$ cat src/rtl/addr_mode_sequencer_if.sv
// Operand-fetch/address-generation bus between a requester and addr_mode_sequencer.
// master drives request, index and memory-read data; slave returns strobes and the effective address.
interface addr_mode_sequencer_if #(
    parameter int DATA_W = 8
);
    logic                  start;
    logic [2:0]            addr_mode;
    logic [DATA_W-1:0]     data_in;
    logic [DATA_W-1:0]     index_x;
    logic [DATA_W-1:0]     index_y;
    logic                  mem_ready;
    logic                  mem_read;
    logic                  pc_inc;
    logic                  busy;
    logic                  done;
    logic                  err;
    logic [2*DATA_W-1:0]   ea;
    logic                  ea_valid;
    logic                  page_cross;

    modport master (
        output start, addr_mode, data_in, index_x, index_y, mem_ready,
        input  mem_read, pc_inc, busy, done, err, ea, ea_valid, page_cross
    );

    modport slave (
        input  start, addr_mode, data_in, index_x, index_y, mem_ready,
        output mem_read, pc_inc, busy, done, err, ea, ea_valid, page_cross
    );
endinterface

$ cat src/rtl/addr_mode_sequencer.sv
// Fetches operand bytes for an addressing mode and forms the effective address.
// Done 1..4 cycles after start plus one cycle per mem_ready wait; start ignored while busy.
module addr_mode_sequencer #(
    parameter int DATA_W             = 8,
    parameter int PAGE_CROSS_PENALTY = 1
) (
    input  logic                  clk,
    input  logic                  reset,
    addr_mode_sequencer_if.slave  bus
);
    localparam logic [2:0] S_IDLE     = 3'd0;
    localparam logic [2:0] S_FETCH_LO = 3'd1;
    localparam logic [2:0] S_FETCH_HI = 3'd2;
    localparam logic [2:0] S_FIX_HI   = 3'd3;
    localparam logic [2:0] S_DONE     = 3'd4;
    localparam logic [2:0] S_ERR      = 3'd5;

    localparam logic [2:0] M_IMPL = 3'd0;
    localparam logic [2:0] M_IMM  = 3'd1;
    localparam logic [2:0] M_ZPG  = 3'd2;
    localparam logic [2:0] M_ZPX  = 3'd3;
    localparam logic [2:0] M_ABX  = 3'd5;
    localparam logic [2:0] M_ABY  = 3'd6;
    localparam logic [2:0] M_ILL  = 3'd7;

    logic [2:0]            state_q, state_d;
    logic [2:0]            mode_q, mode_d;
    logic [DATA_W-1:0]     lo_q, lo_d;
    logic [2*DATA_W-1:0]   ea_q, ea_d;
    logic                  ea_valid_q, ea_valid_d;
    logic                  page_cross_q, page_cross_d;

    logic [DATA_W-1:0]     idx;
    logic [DATA_W:0]       sum;
    logic                  carry;
    logic [DATA_W-1:0]     hi_carry;
    logic [DATA_W-1:0]     zp_sum;
    logic [DATA_W-1:0]     hi_plus1;

    always_comb begin
        state_d      = state_q;
        mode_d       = mode_q;
        lo_d         = lo_q;
        ea_d         = ea_q;
        ea_valid_d   = ea_valid_q;
        page_cross_d = page_cross_q;

        case (mode_q)
            M_ABX:   idx = bus.index_x;
            M_ABY:   idx = bus.index_y;
            default: idx = '0;
        endcase
        sum      = {1'b0, lo_q} + {1'b0, idx};
        carry    = sum[DATA_W];
        hi_carry = bus.data_in + {{(DATA_W-1){1'b0}}, carry};
        zp_sum   = bus.data_in + bus.index_x;
        hi_plus1 = ea_q[2*DATA_W-1:DATA_W] + {{(DATA_W-1){1'b0}}, 1'b1};

        case (state_q)
            S_IDLE: begin
                if (bus.start) begin
                    mode_d       = bus.addr_mode;
                    ea_valid_d   = 1'b0;
                    page_cross_d = 1'b0;
                    if (bus.addr_mode == M_IMPL)     state_d = S_DONE;
                    else if (bus.addr_mode == M_ILL) state_d = S_ERR;
                    else                             state_d = S_FETCH_LO;
                end
            end
            S_FETCH_LO: begin
                if (bus.mem_ready) begin
                    lo_d = bus.data_in;
                    case (mode_q)
                        M_IMM: state_d = S_DONE;
                        M_ZPG: begin
                            ea_d       = {{DATA_W{1'b0}}, bus.data_in};
                            ea_valid_d = 1'b1;
                            state_d    = S_DONE;
                        end
                        M_ZPX: begin
                            // zero-page indexing wraps inside page zero
                            ea_d       = {{DATA_W{1'b0}}, zp_sum};
                            ea_valid_d = 1'b1;
                            state_d    = S_DONE;
                        end
                        default: state_d = S_FETCH_HI;
                    endcase
                end
            end
            S_FETCH_HI: begin
                if (bus.mem_ready) begin
                    page_cross_d = carry;
                    if (carry && (PAGE_CROSS_PENALTY != 0)) begin
                        ea_d    = {bus.data_in, sum[DATA_W-1:0]};
                        state_d = S_FIX_HI;
                    end else begin
                        ea_d       = {hi_carry, sum[DATA_W-1:0]};
                        ea_valid_d = 1'b1;
                        state_d    = S_DONE;
                    end
                end
            end
            S_FIX_HI: begin
                ea_d       = {hi_plus1, ea_q[DATA_W-1:0]};
                ea_valid_d = 1'b1;
                state_d    = S_DONE;
            end
            S_DONE: state_d = S_IDLE;
            S_ERR: begin
                ea_valid_d = 1'b0;
                state_d    = S_IDLE;
            end
            default: state_d = S_IDLE;
        endcase
    end

    always_ff @(posedge clk) begin
        if (!reset) begin
            state_q      <= S_IDLE;
            mode_q       <= M_IMPL;
            lo_q         <= '0;
            ea_q         <= '0;
            ea_valid_q   <= 1'b0;
            page_cross_q <= 1'b0;
        end else begin
            state_q      <= state_d;
            mode_q       <= mode_d;
            lo_q         <= lo_d;
            ea_q         <= ea_d;
            ea_valid_q   <= ea_valid_d;
            page_cross_q <= page_cross_d;
        end
    end

    assign bus.busy       = (state_q != S_IDLE);
    assign bus.mem_read   = (state_q == S_FETCH_LO) || (state_q == S_FETCH_HI);
    assign bus.pc_inc     = bus.mem_read && bus.mem_ready;
    assign bus.done       = (state_q == S_DONE);
    assign bus.err        = (state_q == S_ERR);
    assign bus.ea         = ea_q;
    assign bus.ea_valid   = ea_valid_q;
    assign bus.page_cross = page_cross_q;
endmodule

$ cat src/flat_wrapper.sv
// flat-port wrapper written by rule: the top's interface ports become plain ports
module addr_mode_sequencer_flat 
#(
    parameter int DATA_W             = 8,
    parameter int PAGE_CROSS_PENALTY = 1
)
  (clk, reset, bus_start, bus_addr_mode, bus_data_in, bus_index_x, bus_index_y, bus_mem_ready, bus_mem_read, bus_pc_inc, bus_busy, bus_done, bus_err, bus_ea, bus_ea_valid, bus_page_cross);
  addr_mode_sequencer_if #(.DATA_W(DATA_W)) bus_i ();
  input  logic clk;
  input  logic reset;
  input wire logic [$bits(bus_i.start)-1:0] bus_start;
  input wire logic [$bits(bus_i.addr_mode)-1:0] bus_addr_mode;
  input wire logic [$bits(bus_i.data_in)-1:0] bus_data_in;
  input wire logic [$bits(bus_i.index_x)-1:0] bus_index_x;
  input wire logic [$bits(bus_i.index_y)-1:0] bus_index_y;
  input wire logic [$bits(bus_i.mem_ready)-1:0] bus_mem_ready;
  output wire logic [$bits(bus_i.mem_read)-1:0] bus_mem_read;
  output wire logic [$bits(bus_i.pc_inc)-1:0] bus_pc_inc;
  output wire logic [$bits(bus_i.busy)-1:0] bus_busy;
  output wire logic [$bits(bus_i.done)-1:0] bus_done;
  output wire logic [$bits(bus_i.err)-1:0] bus_err;
  output wire logic [$bits(bus_i.ea)-1:0] bus_ea;
  output wire logic [$bits(bus_i.ea_valid)-1:0] bus_ea_valid;
  output wire logic [$bits(bus_i.page_cross)-1:0] bus_page_cross;
  assign bus_i.start = bus_start;
  assign bus_i.addr_mode = bus_addr_mode;
  assign bus_i.data_in = bus_data_in;
  assign bus_i.index_x = bus_index_x;
  assign bus_i.index_y = bus_index_y;
  assign bus_i.mem_ready = bus_mem_ready;
  assign bus_mem_read = bus_i.mem_read;
  assign bus_pc_inc = bus_i.pc_inc;
  assign bus_busy = bus_i.busy;
  assign bus_done = bus_i.done;
  assign bus_err = bus_i.err;
  assign bus_ea = bus_i.ea;
  assign bus_ea_valid = bus_i.ea_valid;
  assign bus_page_cross = bus_i.page_cross;
  addr_mode_sequencer #(.DATA_W(DATA_W), .PAGE_CROSS_PENALTY(PAGE_CROSS_PENALTY)) u_core (.clk(clk), .reset(reset), .bus(bus_i));
endmodule
$ cat config.mk
export PLATFORM = asap7
export DESIGN_NAME = addr_mode_sequencer_flat
export DESIGN_NICKNAME = d
export VERILOG_FILES = /design/src/rtl/addr_mode_sequencer_if.sv /design/src/rtl/addr_mode_sequencer.sv /design/src/flat_wrapper.sv
export SDC_FILE = /design/constraint.sdc
export NUM_CORES = 1
export LEC_CHECK = 0
export BUFFER_PORTS_ARGS = -buffer_cell BUFx2_ASAP7_75t_R
export CORE_MARGIN = 2.5
export CORE_UTILIZATION = 30
export CORNER = TC
export DETAILED_ROUTE_END_ITERATION = 8
export GPL_TIMING_DRIVEN = 0
export HOLD_SLACK_MARGIN = 15.0
export PLACE_DENSITY = 0.58
export SLEW_MARGIN = 20
export SYNTH_ARGS = -nofsm -noshare
export SYNTH_HDL_FRONTEND = slang
export SYNTH_SLANG_ARGS = --single-unit
$ cat constraint.sdc
# times in ps, capacitances in fF
create_clock -name clk -period 510 [get_ports clk]
set_clock_uncertainty 10 [all_clocks]
set_input_delay 76.5 -clock clk [delete_from_list [all_inputs] [get_ports clk]]
set_output_delay 76.5 -clock clk [all_outputs]
set_load 10 [all_outputs]
* Word level (Yosys, flattened, before mapping)
Cells that the tools add are included.
** Cells by class
- $add $sub $neg :: 4
- Equal/unequal tests :: 17
- Mux-type cells :: 22
- Bitwise gates (word level) :: 1
- Reduce and logical (&&, ||, !) cells :: 18
** Operators by type and width (number)
- $mux 16 :: 3
- $pmux 16 s3 :: 1
- $pmux 16 s2 :: 1
- $mux 3 :: 7
- $pmux 8 s2 :: 1
- $eq 3x3->1 const B :: 5
- $eq 3x2->1 const B :: 4
- $pmux 3 s4 :: 1
- $ne 2x2->1 const B :: 5
- $add 8x8->9 :: 1
- $add 8x1->8 :: 1
- $add 8x1->8 const B :: 1
- $add 8x8->8 :: 1
- $eq 3x1->1 const B :: 2
- $logic_not 3->1 :: 2
- $mux 1 :: 6
- $reduce_and 3->1 :: 2
- $reduce_and 6->1 :: 1
- $reduce_bool 3->1 :: 2
- $pmux 1 s5 :: 1
- $reduce_and 5->1 :: 1
- $reduce_bool 5->1 :: 1
- $reduce_and 2->1 :: 2
- $reduce_and 4->1 :: 1
- other kinds (8) :: 9
** Storage, ports and cells
- Register bits :: 32
- Output and inout port bits :: 23
- Logic and storage cells :: 69

* Depth between registers and ports, before layout
Gate-level depths: netlist (run 1).
- Word-level depth :: 7
- Depth in mapped cells :: 12

* Least setup slack after synthesis (run 1)
No wires, ideal clock.
- Path type :: reg2reg
- From :: register u_core.mode_q[2]
- To :: register u_core.state_q[1]
- Arrival time :: 361.9 ps
- Data required time :: 479.9 ps
- Path slack :: 118.0 ps
- Stages on the path, launching flop included :: 12
- Buffers on the path :: 1
- Period minus slack after synthesis :: 392.0 ps
- Cell sequence :: DFFHQNx1 -> BUFx6f -> OR4x1 -> AO21x1 -> INVx1 -> FAx1 -> AO21x1 -> AO22x2 -> AO31x2 -> OA33x2 -> INVx1 -> OA211x2
** On the way
- Cells in the longest elaborated chain, start to end :: 6
- Elaborated cells on any way between the ends :: 13
- Those cells by class :: add/sub: 1; eq/ne: 5; mux: 6; reduce/logical: 1
** Ends and longest elaborated chain
- start: declaration :: RTL line addr_mode_sequencer.sv:27 : logic [2:0] mode_q, mode_d;
- start signal: assignment :: RTL line addr_mode_sequencer.sv:127 : mode_q <= mode_d;
- $eq 3x3->1 :: RTL line addr_mode_sequencer.sv:48 : case (mode_q)
- $pmux 8 s2 :: RTL line addr_mode_sequencer.sv:48
- $add 8x8->9 :: RTL line addr_mode_sequencer.sv:53 : sum = {1'b0, lo_q} + {1'b0, idx};
- $mux 3 :: RTL line addr_mode_sequencer.sv:93 : if (carry && (PAGE_CROSS_PENALTY != 0)) begin
- $mux 3 :: RTL line addr_mode_sequencer.sv:91 : if (bus.mem_ready) begin
- $pmux 3 s4 * :: RTL line addr_mode_sequencer.sv:59 : case (state_q)
- end signal: assignment :: RTL line addr_mode_sequencer.sv:126 : state_q <= state_d;
- end: declaration :: RTL line addr_mode_sequencer.sv:26 : logic [2:0] state_q, state_d;
Mark *: on every way between the ends. The rest lies on a longest branch, timed or not. The select of a mux whose other input is x is not followed.
A chain may end at the register's enable or synchronous reset.

* Worst setup path in the final report (run 1)
Same ends and word-level chain as after synthesis.

==> impl_summary.txt, run 1 <==
----------------------------------------------------
[Clock tree]
  Register clock-pin slew on the reported worst setup and hold paths ... 21 ps
  TritonCTS clock tree ... done
  Bufs on Longest Clock Path ... 2
  Post-cts repair resize count ... 0
  Number of buffers inserted for hold repair after clock tree synthesis ... 0
  CTS buffer count ... 5
  Number of levels in the clock H-tree ... 2
  Clk root buf ... BUFx4
  Clock net sink count ... 32
  Post-CTS Setup Bufs ... 0
  Clk Latency, worst-skew pair ... 56 ps

[Placement]
  Detailed Place HPWL ... 948 µm
  Pre-CTS setup slack ... 71.4 ps
  Total of buffers placed on input and output ports ... 52
  Placed standard-cell area ... 48.5 µm²
  Final weighted congestion in routability-driven placement ... 0.567
  Number of placed instances with taps included ... 505

[Pwr]
  Clock network fraction of design power ... 10.4%
  Combinational share of power ... 65.2%
  Lkg Pwr ... 44.3 nW
  Internal portion of total power ... 0.261 mW
  Peak supply drop ... 2.90 mV
  Switch Pwr ... 0.240 mW
  Total power density per cell area ... 10200 nW/µm²
  Switching part of the total ... 47.9%
  Overall power consumption ... 0.502 mW
  Sequential group share of total power ... 24.5%

[STA]
  Final hold violation count ... 0
  Count of final max-slew check failures ... 0
  Highest Clock Rate ... 2390 MHz
  RSZ-0062 raised after global routing ... no
  Fin Setup TNS ... 0 ps
  Final critical delay including setup and external delays ... 418 ps
  Actual transition at the worst max-transition pin ... 95.8 ps
  Final-layout worst hold slack ... 44.3 ps
  Final clock period utilization by the worst path ... 81.9%
  Worst setup slack after layout ... 92.4 ps
  Number of setup violations in the final report ... 0
  Max-Slew Margin vs Limit ... 70.1%

[Yosys]
  Post-synth top area cell ... DFFHQNx1
  Post-synthesis sequential area ratio ... 22.1%
  Warnings, synthesis ... 1
  Most area-consuming cells after synthesis ... DFFHQNx1, NAND2x1, OA211x2
  Count of state elements after synthesis ... 32
  Cell count after synthesis ... 367
  Average size of a mapped cell ... 0.115 µm²
  Count of distinct cell types in the synthesized netlist ... 44
  Syn Std Cell Area ... 42.2 µm²
  Synthesized Nets ... 401
  Top cell type's share of synthesized area ... 22.1%

[Layout]
  Fraction of layout instances using a drive strength above 1 ... 41.2%
  Post-layout nets ... 460
  Area Growth Syn to Fin ... 16.8%
  Final std cells w/o fill ... 513
  Finished layout cell area ... 49.3 µm²
  Share of the core filled with cells in the final layout ... 36.0%
  N_diodes ... 0

[Die]
  Overall die height ... 16.9 µm
  Horiz. Die Dim ... 16.9 µm
  Core outline area ... 137 µm²
  I/O pin count ... 54
  Initial core utilization ... 30.9%
  Area enclosed by the die boundary ... 284 µm²
  Site row count ... 43

[Global routing]
  Global route overflow ... 0
  Global-route total usage across every layer ... 4.92%
  Vias in the first global route ... 3325
  First-pass GRT wire length ... 1.76 mm
  Maximum number of pins on one net before global-route repair ... 11

[Worst setup path]
  Count of buffer and inverter cells on the critical path ... 3
  Kind of launch point of the worst setup path ... flop
  Crit-path cells ... BUFx6f > OR4x1 > AO21x1 > INVx1 > FAx1 > AO21x1 > AO22x2 > AO31x2 > OA33x2 > INVx1 > OA211x2
  Largest stage delay on the critical path ... 61 ps
  Setup Crit Path Kind ... reg -> reg
  Maximum fanout along the worst path ... 10
  Arrival time worst endpoint ... 451 ps
  Cell family contributing the most delay on the critical path ... compound AO/OA/AOI/OAI gates
  Slowest cell on crit path ... DFFHQNx1
  WP data required ... 543 ps
  Kind of end point of the critical path ... flop

[Route]
  Post-detailed-route count of antenna-violating nets ... 0
  Drt initial violations ... 77
  Total routed wirelength ... 1.18 mm
  Remaining design rule violation count ... 0
  Vias/cell ... 7.03
  Total via count after detailed routing ... 3606
  DR WL/cell ... 2.30 µm
  Count of TritonRoute iterations in the first routing pass ... 3

[Hold path]
  Class of the most critical hold timing path ... in -> reg

[Run]
  Count of max-cap constraint violations ... 0

[Run status]
  Outcome ... finished clean

----------------------------------------------------
metal layers:
metal	routed length [µm]	track usage [%]	up-vias
M1	-	-	1414
M2	449	10.1	1974
M3	521	9.08	176
M4	136	2.82	42
M5	72	2.14	0
M6	0	0	0
M7	0	0	-
cells in the mapped netlist:
library cell	number
INVx1	44
NAND2x1	36
DFFHQNx1	32
AO21x1	31
AND3x1	26
OA211x2	25
OA21x2	14
OR3x1	13
BUFx2	12
AND2x2	11
NOR2x1	11
OR4x1	9
XNOR2x2	9
AO32x1	8
AOI21x1	8
MAJx2	8
OR2x2	8
OAI21x1	7
AND4x1	6
AO221x1	5
INVx2	4
XOR2x2	4
AO22x1	3
BUFx3	3
BUFx4f	3
FAx1	3
AND4x2	2
AO31x2	2
AOI22x1	2
BUFx6f	2
NOR3x1	2
XNOR2x1	2
AO222x2	1
AO22x2	1
AO33x2	1
AOI221x1	1
INVx4	1
NAND3x1	1
OA222x2	1
OA22x2	1
OA31x2	1
OA33x2	1
OAI22x1	1
OR2x6	1
kinds of logic after synthesis:
kind of cell / Yosys count / share of synthesized area (%)
compound gates: 114 / 31.1
xor+xnor: 15 / 5.77
fa+ha+maj: 11 / 3.94
buf+inv: 69 / 9.54
flops: 32 / 22.1
simple gates: 126 / 27.5
path summary, 6_finish.rpt:
| kind | from | end | slack, ps | cells past startpoint |
|---|---|---|---|---|
| worst min-delay path | bus_addr_mode[0] | u_core.mode_q[0] | 44 | 2 |
| worst max register to register | u_core.mode_q[2] | u_core.state_q[1] | 92 | 11 |
| worst min register to register | u_core.bus.ea[4] | u_core.bus.ea[4] | 55 | 2 |
| worst max-delay path | u_core.mode_q[2] | u_core.state_q[1] | 92 | 11 |
power groups by stage:
stage               Combinational, mW  Sequential, mW  Clock (mW)
floorplan                       0.274           0.125           0
global placement                0.326           0.126           0
detailed placement              0.327           0.126           0
CTS                             0.328           0.123      0.0525
global route                    0.342           0.124      0.0549
finish                          0.327           0.123      0.0519
layout by cell type (no fill, tap or decap), types with 3 or more instances in the layout:
cell / netlist / layout
OR2x2: 8 / 8
NOR2x1: 11 / 11
OR4x1: 9 / 9
OAI21x1: 7 / 7
DFFHQNx1: 32 / 32
OA21x2: 14 / 14
BUFx2: 12 / 66
INVx1: 44 / 44
BUFx4: 0 / 5
BUFx3: 3 / 3
AO22x1: 3 / 3
BUFx4f: 3 / 4
INVx2: 4 / 4
AND2x2: 11 / 11
MAJx2: 8 / 8
AOI21x1: 8 / 8
FAx1: 3 / 3
OR3x1: 13 / 13
AND4x1: 6 / 6
XNOR2x2: 9 / 9
OA211x2: 25 / 25
AND3x1: 26 / 26
AO221x1: 5 / 5
NAND2x1: 36 / 36
AO32x1: 8 / 8
XOR2x2: 4 / 4
AO21x1: 31 / 31
sequential cells by signal, indices dropped and copies added (netlist names):
signal and cells:
u_core.state_q 3, u_core.bus.page_cross 1, u_core.lo_q 8, u_core.mode_q 3
u_core.bus.ea_valid 1, u_core.bus.ea 16
cell type report:
cell class                 instances  area (µm²)
multi-input combinational        266        28.8
timing repair buffer              52        3.79
buffer                            20        1.78
sequential                        32        9.33
inverter                          49        2.25
fill                             734        87.4
tap                               86        2.51
clock buffer                       8       0.773
Note: power is estimated with default switching activity, not from simulation.
==> run 2, diff against run 1 <==
- ABC_AREA: default -> 1
- PLACE_DENSITY: 0.58 -> 0.57
- clock period: 510 -> 390 ps (I/O delays scaled with it)
==> run 2 against run 1 <==
  * Critical path depth grew 2
  * Clock-buffer cell count down 1
  * Synthesized cell count up 13%
  * Via count rose by 5.3%
  * Clock power grew 35%
  * Die area is 8.8% higher
  * Utilization is 0.12 points higher
  * Sequential share of layout area decreased by 2.0 points
  * Register-to-register slack got worse by 76 ps
  * Cell area grew 12%
  * Largest cell class unchanged
  * Largest power group unchanged
  * Highest routed layer unchanged
==> impl_summary.txt, run 2 <==
----------------------------------------------------
[Placement]
  Number of placed instances with taps included ... 558
  Detailed Place HPWL ... 1.06 mm
  Total of buffers placed on input and output ports ... 53
  Final weighted congestion in routability-driven placement ... 0.581
  Pre-CTS setup slack ... -36.4 ps
  Placed standard-cell area ... 54.0 µm²

[Pwr]
  Lkg Pwr ... 49.5 nW
  Peak supply drop ... 4.11 mV
  Total power density per cell area ... 14800 nW/µm²

[Die]
  Core outline area ... 152 µm²
  Horiz. Die Dim ... 17.6 µm
  Area enclosed by the die boundary ... 309 µm²
  I/O pin count ... 54
  Overall die height ... 17.6 µm
  Initial core utilization ... 31.2%
  Site row count ... 45

[Clock tree]
  Number of levels in the clock H-tree ... 2
  Register clock-pin slew on the reported worst setup and hold paths ... 20 ps
  Bufs on Longest Clock Path ... 2
  Clock net sink count ... 32
  TritonCTS clock tree ... done
  Clk root buf ... BUFx4
  Clk Latency, worst-skew pair ... 54 ps
  CTS buffer count ... 5

[Global routing]
  Global route overflow ... 0
  Global-route total usage across every layer ... 4.88%
  Vias in the first global route ... 3586
  Maximum number of pins on one net before global-route repair ... 11
  First-pass GRT wire length ... 1.90 mm

[Layout]
  Top library cells by usage in the layout, fill and taps aside ... INVx1, BUFx2, NAND2x1, OA21x2
  Area Growth Syn to Fin ... 15.9%
  Finished layout cell area ... 55.0 µm²
  Post-layout nets ... 511
  Number of flip-flops in the largest register ... 16
  N_diodes ... 0
  Final std cells w/o fill ... 567
  Fraction of layout instances using a drive strength above 1 ... 35.4%
  Filler cell count ... 793
  Leading cell type in the layout, fill and taps excluded ... INVx1

[STA]
  Max-Slew Margin vs Limit ... 79.7%
  Final hold violation count ... 0
  RSZ-0062 raised after global routing ... no
  Fin Setup TNS ... 0 ps
  Highest Clock Rate ... 2670 MHz
  Count of final max-slew check failures ... 0
  Worst setup slack after layout ... 16.1 ps
  Actual transition at the worst max-transition pin ... 65.1 ps
  Final-layout worst hold slack ... 17.6 ps
  Number of setup violations in the final report ... 0
  Final clock period utilization by the worst path ... 95.9%
  Final critical delay including setup and external delays ... 374 ps

[Yosys]
  Most area-consuming cells after synthesis ... DFFHQNx1, OA21x2, NAND2x1
  Cell count after synthesis ... 415
  Simple-Gate Fraction of Synth Area ... 32.5%
  Average size of a mapped cell ... 0.114 µm²
  Commonest cells in the synthesized netlist ... INVx1, NAND2x1, OA21x2, DFFHQNx1, AOI21x1
  Fraction of registers with async set/reset ... 0%
  Adder-cell share of the synthesized area ... 1.57%
  Count of distinct cell types in the synthesized netlist ... 38
  Post-synth top flop ... DFFHQNx1
  Most numerous cell in the Yosys netlist ... INVx1
  Post-synthesis sequential area ratio ... 19.6%
  Top cell type's share of synthesized area ... 19.6%
  Syn Std Cell Area ... 47.5 µm²
  Warnings, synthesis ... 1
  Fraction of synthesized cell area in xor and xnor cells ... 2.36%
  Complex-gate fraction of the synthesized area ... 33.2%
  Count of state elements after synthesis ... 32
  Synthesized Nets ... 449
  Combinational family with the most area after synthesis ... compound AO/OA/AOI/OAI gates
  Post-synth top area cell ... DFFHQNx1

[Worst setup path]
  Arrival time worst endpoint ... 407 ps
  Kind of end point of the critical path ... flop
  Number of cells on the worst reg-to-reg path ... 13
  Kind of launch point of the worst setup path ... flop
  Register-to-register path setup slack ... 16 ps
  Setup Crit Path Kind ... reg -> reg
  WP data required ... 423 ps
  Maximum fanout along the worst path ... 10
  RR Endpoint ... u_core.state_q[1]
  Reg2reg start ... u_core.mode_q[2]

[Route]
  Count of TritonRoute iterations in the first routing pass ... 4
  Total via count after detailed routing ... 3798
  Remaining design rule violation count ... 0
  Vias/cell ... 6.70
  DR WL/cell ... 2.20 µm
  Total routed wirelength ... 1.25 mm
  Drt initial violations ... 61
  Post-detailed-route count of antenna-violating nets ... 0

[Run status]
  Outcome ... finished clean

[Hold path]
  Endpoint, Worst Hold ... u_core.mode_q[2]
  Class of the most critical hold timing path ... in -> reg
  Hold Path Depth ... 2
  Startpoint of the worst hold path ... bus_addr_mode[2]

[Run]
  Count of max-cap constraint violations ... 0

----------------------------------------------------
-- run 2: cell count changes in the layout (fill, tap and decap cells not counted), moves of 9 or more --
cell / before / now
AO21x1: 31 / 22
NAND2x1: 36 / 46
OAI21x1: 7 / 29
AOI21x1: 8 / 31
OA21x2: 14 / 43
OR4x1: 9 / 0
NOR2x1: 11 / 21
AND3x1: 26 / 14
OA211x2: 25 / 5
NAND3x1: 1 / 16
INVx1: 44 / 62
-- run 2: worst max-delay path, cell delays in order (launching register included) --
cell      delay (ps)
DFFHQNx2          69
INVx3             20
BUFx6f            24
AND4x1            44
NOR2x1            17
INVx1             15
FAx1              24
INVx1             19
OAI21x1           14
AOI21x1           26
NAND2x1           15
AOI21x1           26
INVx2             19
AOI21x1           15
-- run 2: final cells by class --
| type | count | area (µm²) | area share, % |
|---|---|---|---|
| Multi-Input combinational cell | 300 | 33.1 | 60.2 |
| Sequential cell | 32 | 9.35 | 17.0 |
| Timing Repair Buffer | 55 | 4.04 | 7.34 |
| Inverter | 71 | 3.46 | 6.28 |
| Tap cell | 90 | 2.62 | 4.77 |
| Buffer | 12 | 1.65 | 2.99 |
| Clock buffer | 7 | 0.787 | 1.43 |
-- run 2: worst max path at each step --
| stage | endpoint | start | depth (start not counted) | slack, ps |
|---|---|---|---|---|
| 6_report | u_core.state_q[1] | u_core.mode_q[2] | 13 | 16 |
| 5_1_grt | bus_pc_inc | u_core.state_q[1] | 7 | 4 |
| 4_1_cts | u_core.state_q[1] | u_core.mode_q[2] | 13 | 5 |
| 3_5_place_dp | u_core.state_q[1] | u_core.mode_q[2] | 13 | -36 |
| 3_3_place_gp | u_core.bus.page_cross | u_core.mode_q[2] | 13 | -36 |
| 2_1_floorplan | u_core.bus.page_cross | u_core.mode_q[2] | 13 | 11 |
-- run 2: cells by family (layout without fill, tap and decap cells) --
kind of cell             count (synthesis)  count (layout)
adder cells (fa/ha/maj)                  4               4
AND/OR/NAND/NOR                        147             147
AO/OA/AOI/OAI                          142             142
buffers and inverters                   83             145
XOR/XNOR                                 7               7
flip-flops                              32              32
-- run 2: report_power, final --
| part | switching [mW] | total (mW) | internal, mW |
|---|---|---|---|
| combinational | 0.357 | 0.557 | 0.200 |
| clock | 0.0334 | 0.0699 | 0.0364 |
| sequential | 0.0284 | 0.189 | 0.160 |
-- run 2: repair_timing --
| action | CTS | global route |
|---|---|---|
| setup endpoints to repair | 6 | 4 |
| hold buffers | 0 | 0 |
| pin swaps | 0 | 1 |
| setup buffers | 1 | 1 |
| gates resized for setup | 2 | 2 |
-- run 2: metal layers --
metal | vias to the layer above | wire (µm) | GRT usage [%]
M3 | 230 | 539 | 8.77
M7 | - | 0 | 0
M2 | 2030 | 498 | 11.3
M1 | 1513 | - | -
M4 | 25 | 166 | 2.51
M5 | 0 | 43 | 1.25
M6 | 0 | 0 | 0
-- run 2: through the flow --
step           total power, mW  util (%)
2_1_floorplan            0.662         -
6_report                 0.816      36.2
4_1_cts                  0.820      36.1
3_5_place_dp             0.750      35.5
3_3_place_gp             0.748      35.5
5_1_grt                  0.849      36.2
==> run 3, diff against run 2 <==
- PLACE_DENSITY: 0.57 -> 0.53
==> run 3 against run 2 <==
  * Register-to-register slack got worse by 3 ps
  * Sequential share of layout area about the same
  * Global-route usage shrank 0.052 points
  * Via count fell by 1.0%
  * Critical path type unchanged
  * First-iteration DRC count rose by 23%
  * Worst hold slack worse by 0.61 ps
  * Combinational power about the same
  * Highest routed layer unchanged
  * Non-clock buffer count is 1 lower
  * Die area did not move
  * Sequential cell count stayed put
  * Cell count unchanged
  * Sequential power hardly changed
==> impl_summary.txt, run 3 (synthesis results as in run 2) <==
----------------------------------------------------
[Clock tree]
  Number of buffers inserted for hold repair after clock tree synthesis ... 0
  Clock net sink count ... 32
  Register clock-pin slew on the reported worst setup and hold paths ... 22 ps
  Clk Latency, worst-skew pair ... 55 ps
  CTS buffer count ... 5
  Bufs on Longest Clock Path ... 2
  Number of levels in the clock H-tree ... 2
  Clk root buf ... BUFx4
  TritonCTS clock tree ... done

[Layout]
  Post-layout nets ... 510
  Share of the core filled with cells in the final layout ... 36.1%
  Number of flip-flops in the largest register ... 16
  Area Growth Syn to Fin ... 15.7%
  N_diodes ... 0
  Fraction of layout instances using a drive strength above 1 ... 35.4%
  Top library cells by usage in the layout, fill and taps aside ... INVx1, BUFx2, NAND2x1, OA21x2
  Final std cells w/o fill ... 567
  Leading cell type in the layout, fill and taps excluded ... INVx1

[Die]
  Site row count ... 45
  Overall die height ... 17.6 µm
  Initial core utilization ... 31.2%
  Area enclosed by the die boundary ... 309 µm²
  Horiz. Die Dim ... 17.6 µm
  I/O pin count ... 54
  Core outline area ... 152 µm²

[STA]
  Actual transition at the worst max-transition pin ... 68.5 ps
  RSZ-0062 raised after global routing ... no
  Final critical delay including setup and external delays ... 377 ps
  Count of final max-slew check failures ... 0
  Number of setup violations in the final report ... 0
  Max-Slew Margin vs Limit ... 78.6%
  Final hold violation count ... 0
  Highest Clock Rate ... 2660 MHz
  Final clock period utilization by the worst path ... 96.6%

[Route]
  Remaining design rule violation count ... 0
  M3 wire len ... 540 µm
  Drt initial violations ... 75
  M4 WL post-DR ... 120 µm
  Vias/cell ... 6.63
  M2 wire length ... 520 µm
  Total routed wirelength ... 1.24 mm
  DR WL/cell ... 2.19 µm
  Topmost layer with routed signal wires ... M5
  Total via count after detailed routing ... 3760
  Count of TritonRoute iterations in the first routing pass ... 3
  Post-detailed-route count of antenna-violating nets ... 0

[Pwr]
  Lkg Pwr ... 49.2 nW
  Switching part of the total ... 51.6%
  Switch Pwr ... 0.420 mW
  Combinational share of power ... 68.4%
  Internal portion of total power ... 0.393 mW
  Peak supply drop ... 3.56 mV
  Total power density per cell area ... 14800 nW/µm²
  Sequential group share of total power ... 23.1%
  Clock network fraction of design power ... 8.5%

[Placement]
  Number of placed instances with taps included ... 558
  Total of buffers placed on input and output ports ... 53
  Detailed Place HPWL ... 1.05 mm
  Final weighted congestion in routability-driven placement ... 0.577

[Worst setup path]
  Reg2reg start ... u_core.mode_q[0]
  Maximum fanout along the worst path ... 9
  Setup Crit Path Kind ... reg -> reg
  Number of cells on the worst reg-to-reg path ... 13
  WP data required ... 429 ps
  RR Endpoint ... u_core.bus.ea_valid
  Arrival time worst endpoint ... 416 ps
  Kind of end point of the critical path ... flop
  Kind of launch point of the worst setup path ... flop
  Register-to-register path setup slack ... 13 ps

[Hold path]
  Endpoint, Worst Hold ... u_core.mode_q[2]
  Class of the most critical hold timing path ... in -> reg
  Hold Path Depth ... 2
  Startpoint of the worst hold path ... bus_addr_mode[2]

[Run status]
  Outcome ... finished clean

[Global routing]
  First-pass GRT wire length ... 1.88 mm
  Maximum number of pins on one net before global-route repair ... 11
  Vias in the first global route ... 3550
  Global route overflow ... 0
  Global-route total usage across every layer ... 4.82%

[Run]
  Count of max-cap constraint violations ... 0

----------------------------------------------------
-- run 3: cell count changes in the layout (fill, tap and decap cells not counted), sizes merged --
cell	change
BUF	-1
INV	+1
-- run 3: how the worst max path moves through the flow --
stage | start | cells after the start | to
after floorplan | u_core.mode_q[2] | 13 | u_core.bus.page_cross
after global placement | u_core.mode_q[2] | 13 | u_core.state_q[1]
after detailed placement | u_core.mode_q[2] | 13 | u_core.state_q[0]
after CTS | u_core.mode_q[2] | 13 | u_core.state_q[0]
after global routing | u_core.mode_q[0] | 13 | u_core.bus.page_cross
final | u_core.mode_q[0] | 13 | u_core.bus.ea_valid
-- run 3: worst max-delay path, cell delays in order (launching register included) --
cell and delay [ps]:
DFFHQNx1 62, BUFx12f 27, NAND2x1 28, NOR2x2 24
NAND2x1 25, AOI21x1 22, FAx1 43, INVx1 21
OAI21x1 12, AOI21x1 21, NAND2x1 21, AOI21x1 20
OAI21x1 18, AOI21x1 12
-- run 3: power groups by stage --
stage | clock [mW] | combinational, mW | sequential (mW)
2_1_floorplan | 0 | 0.471 | 0.191
3_3_place_gp | 0 | 0.553 | 0.195
3_5_place_dp | 0 | 0.555 | 0.195
4_1_cts | 0.0701 | 0.561 | 0.188
5_1_grt | 0.0741 | 0.581 | 0.190
6_report | 0.0688 | 0.556 | 0.188
-- run 3: per-stage QoR --
stage	setup WS (ps)	TNS [ps]	cell area (µm²)	hold WS (ps)	power, mW
after global routing	0.744	0	54.9	15.9	0.845
after CTS	5.39	0	54.9	16.7	0.819
after detailed placement	-34.5	-141	54.0	51.9	0.750
after global placement	-37.6	-149	54.0	51.7	0.748
final	13.4	0	54.9	17.0	0.813
after floorplan	10.8	0	47.5	48.8	0.662
-- run 3: final cells by class --
type                       instances  area, µm²
inverter                          71       3.46
sequential                        32       9.35
fill                             792       97.3
clock inverter                     1     0.0729
clock buffer                       7      0.744
multi-input combinational        300       33.1
timing repair buffer              54       3.95
buffer                            12       1.65
tap                               90       2.62
-- run 3: per-layer routing --
| layer | vias up | global-route usage (%) |
|---|---|---|
| M3 | 197 | 8.92 |
| M7 | - | 0 |
| M2 | 2020 | 11.0 |
| M6 | 0 | 0 |
| M5 | 0 | 1.45 |
| M1 | 1512 | - |
| M4 | 31 | 2.10 |
-- run 3: what timing repair did --
action / CTS / global route
pin swaps: 0 / 1
setup buffers: 1 / 0
gates resized for setup: 2 / 2
endpoints found under the setup margin: 6 / 4
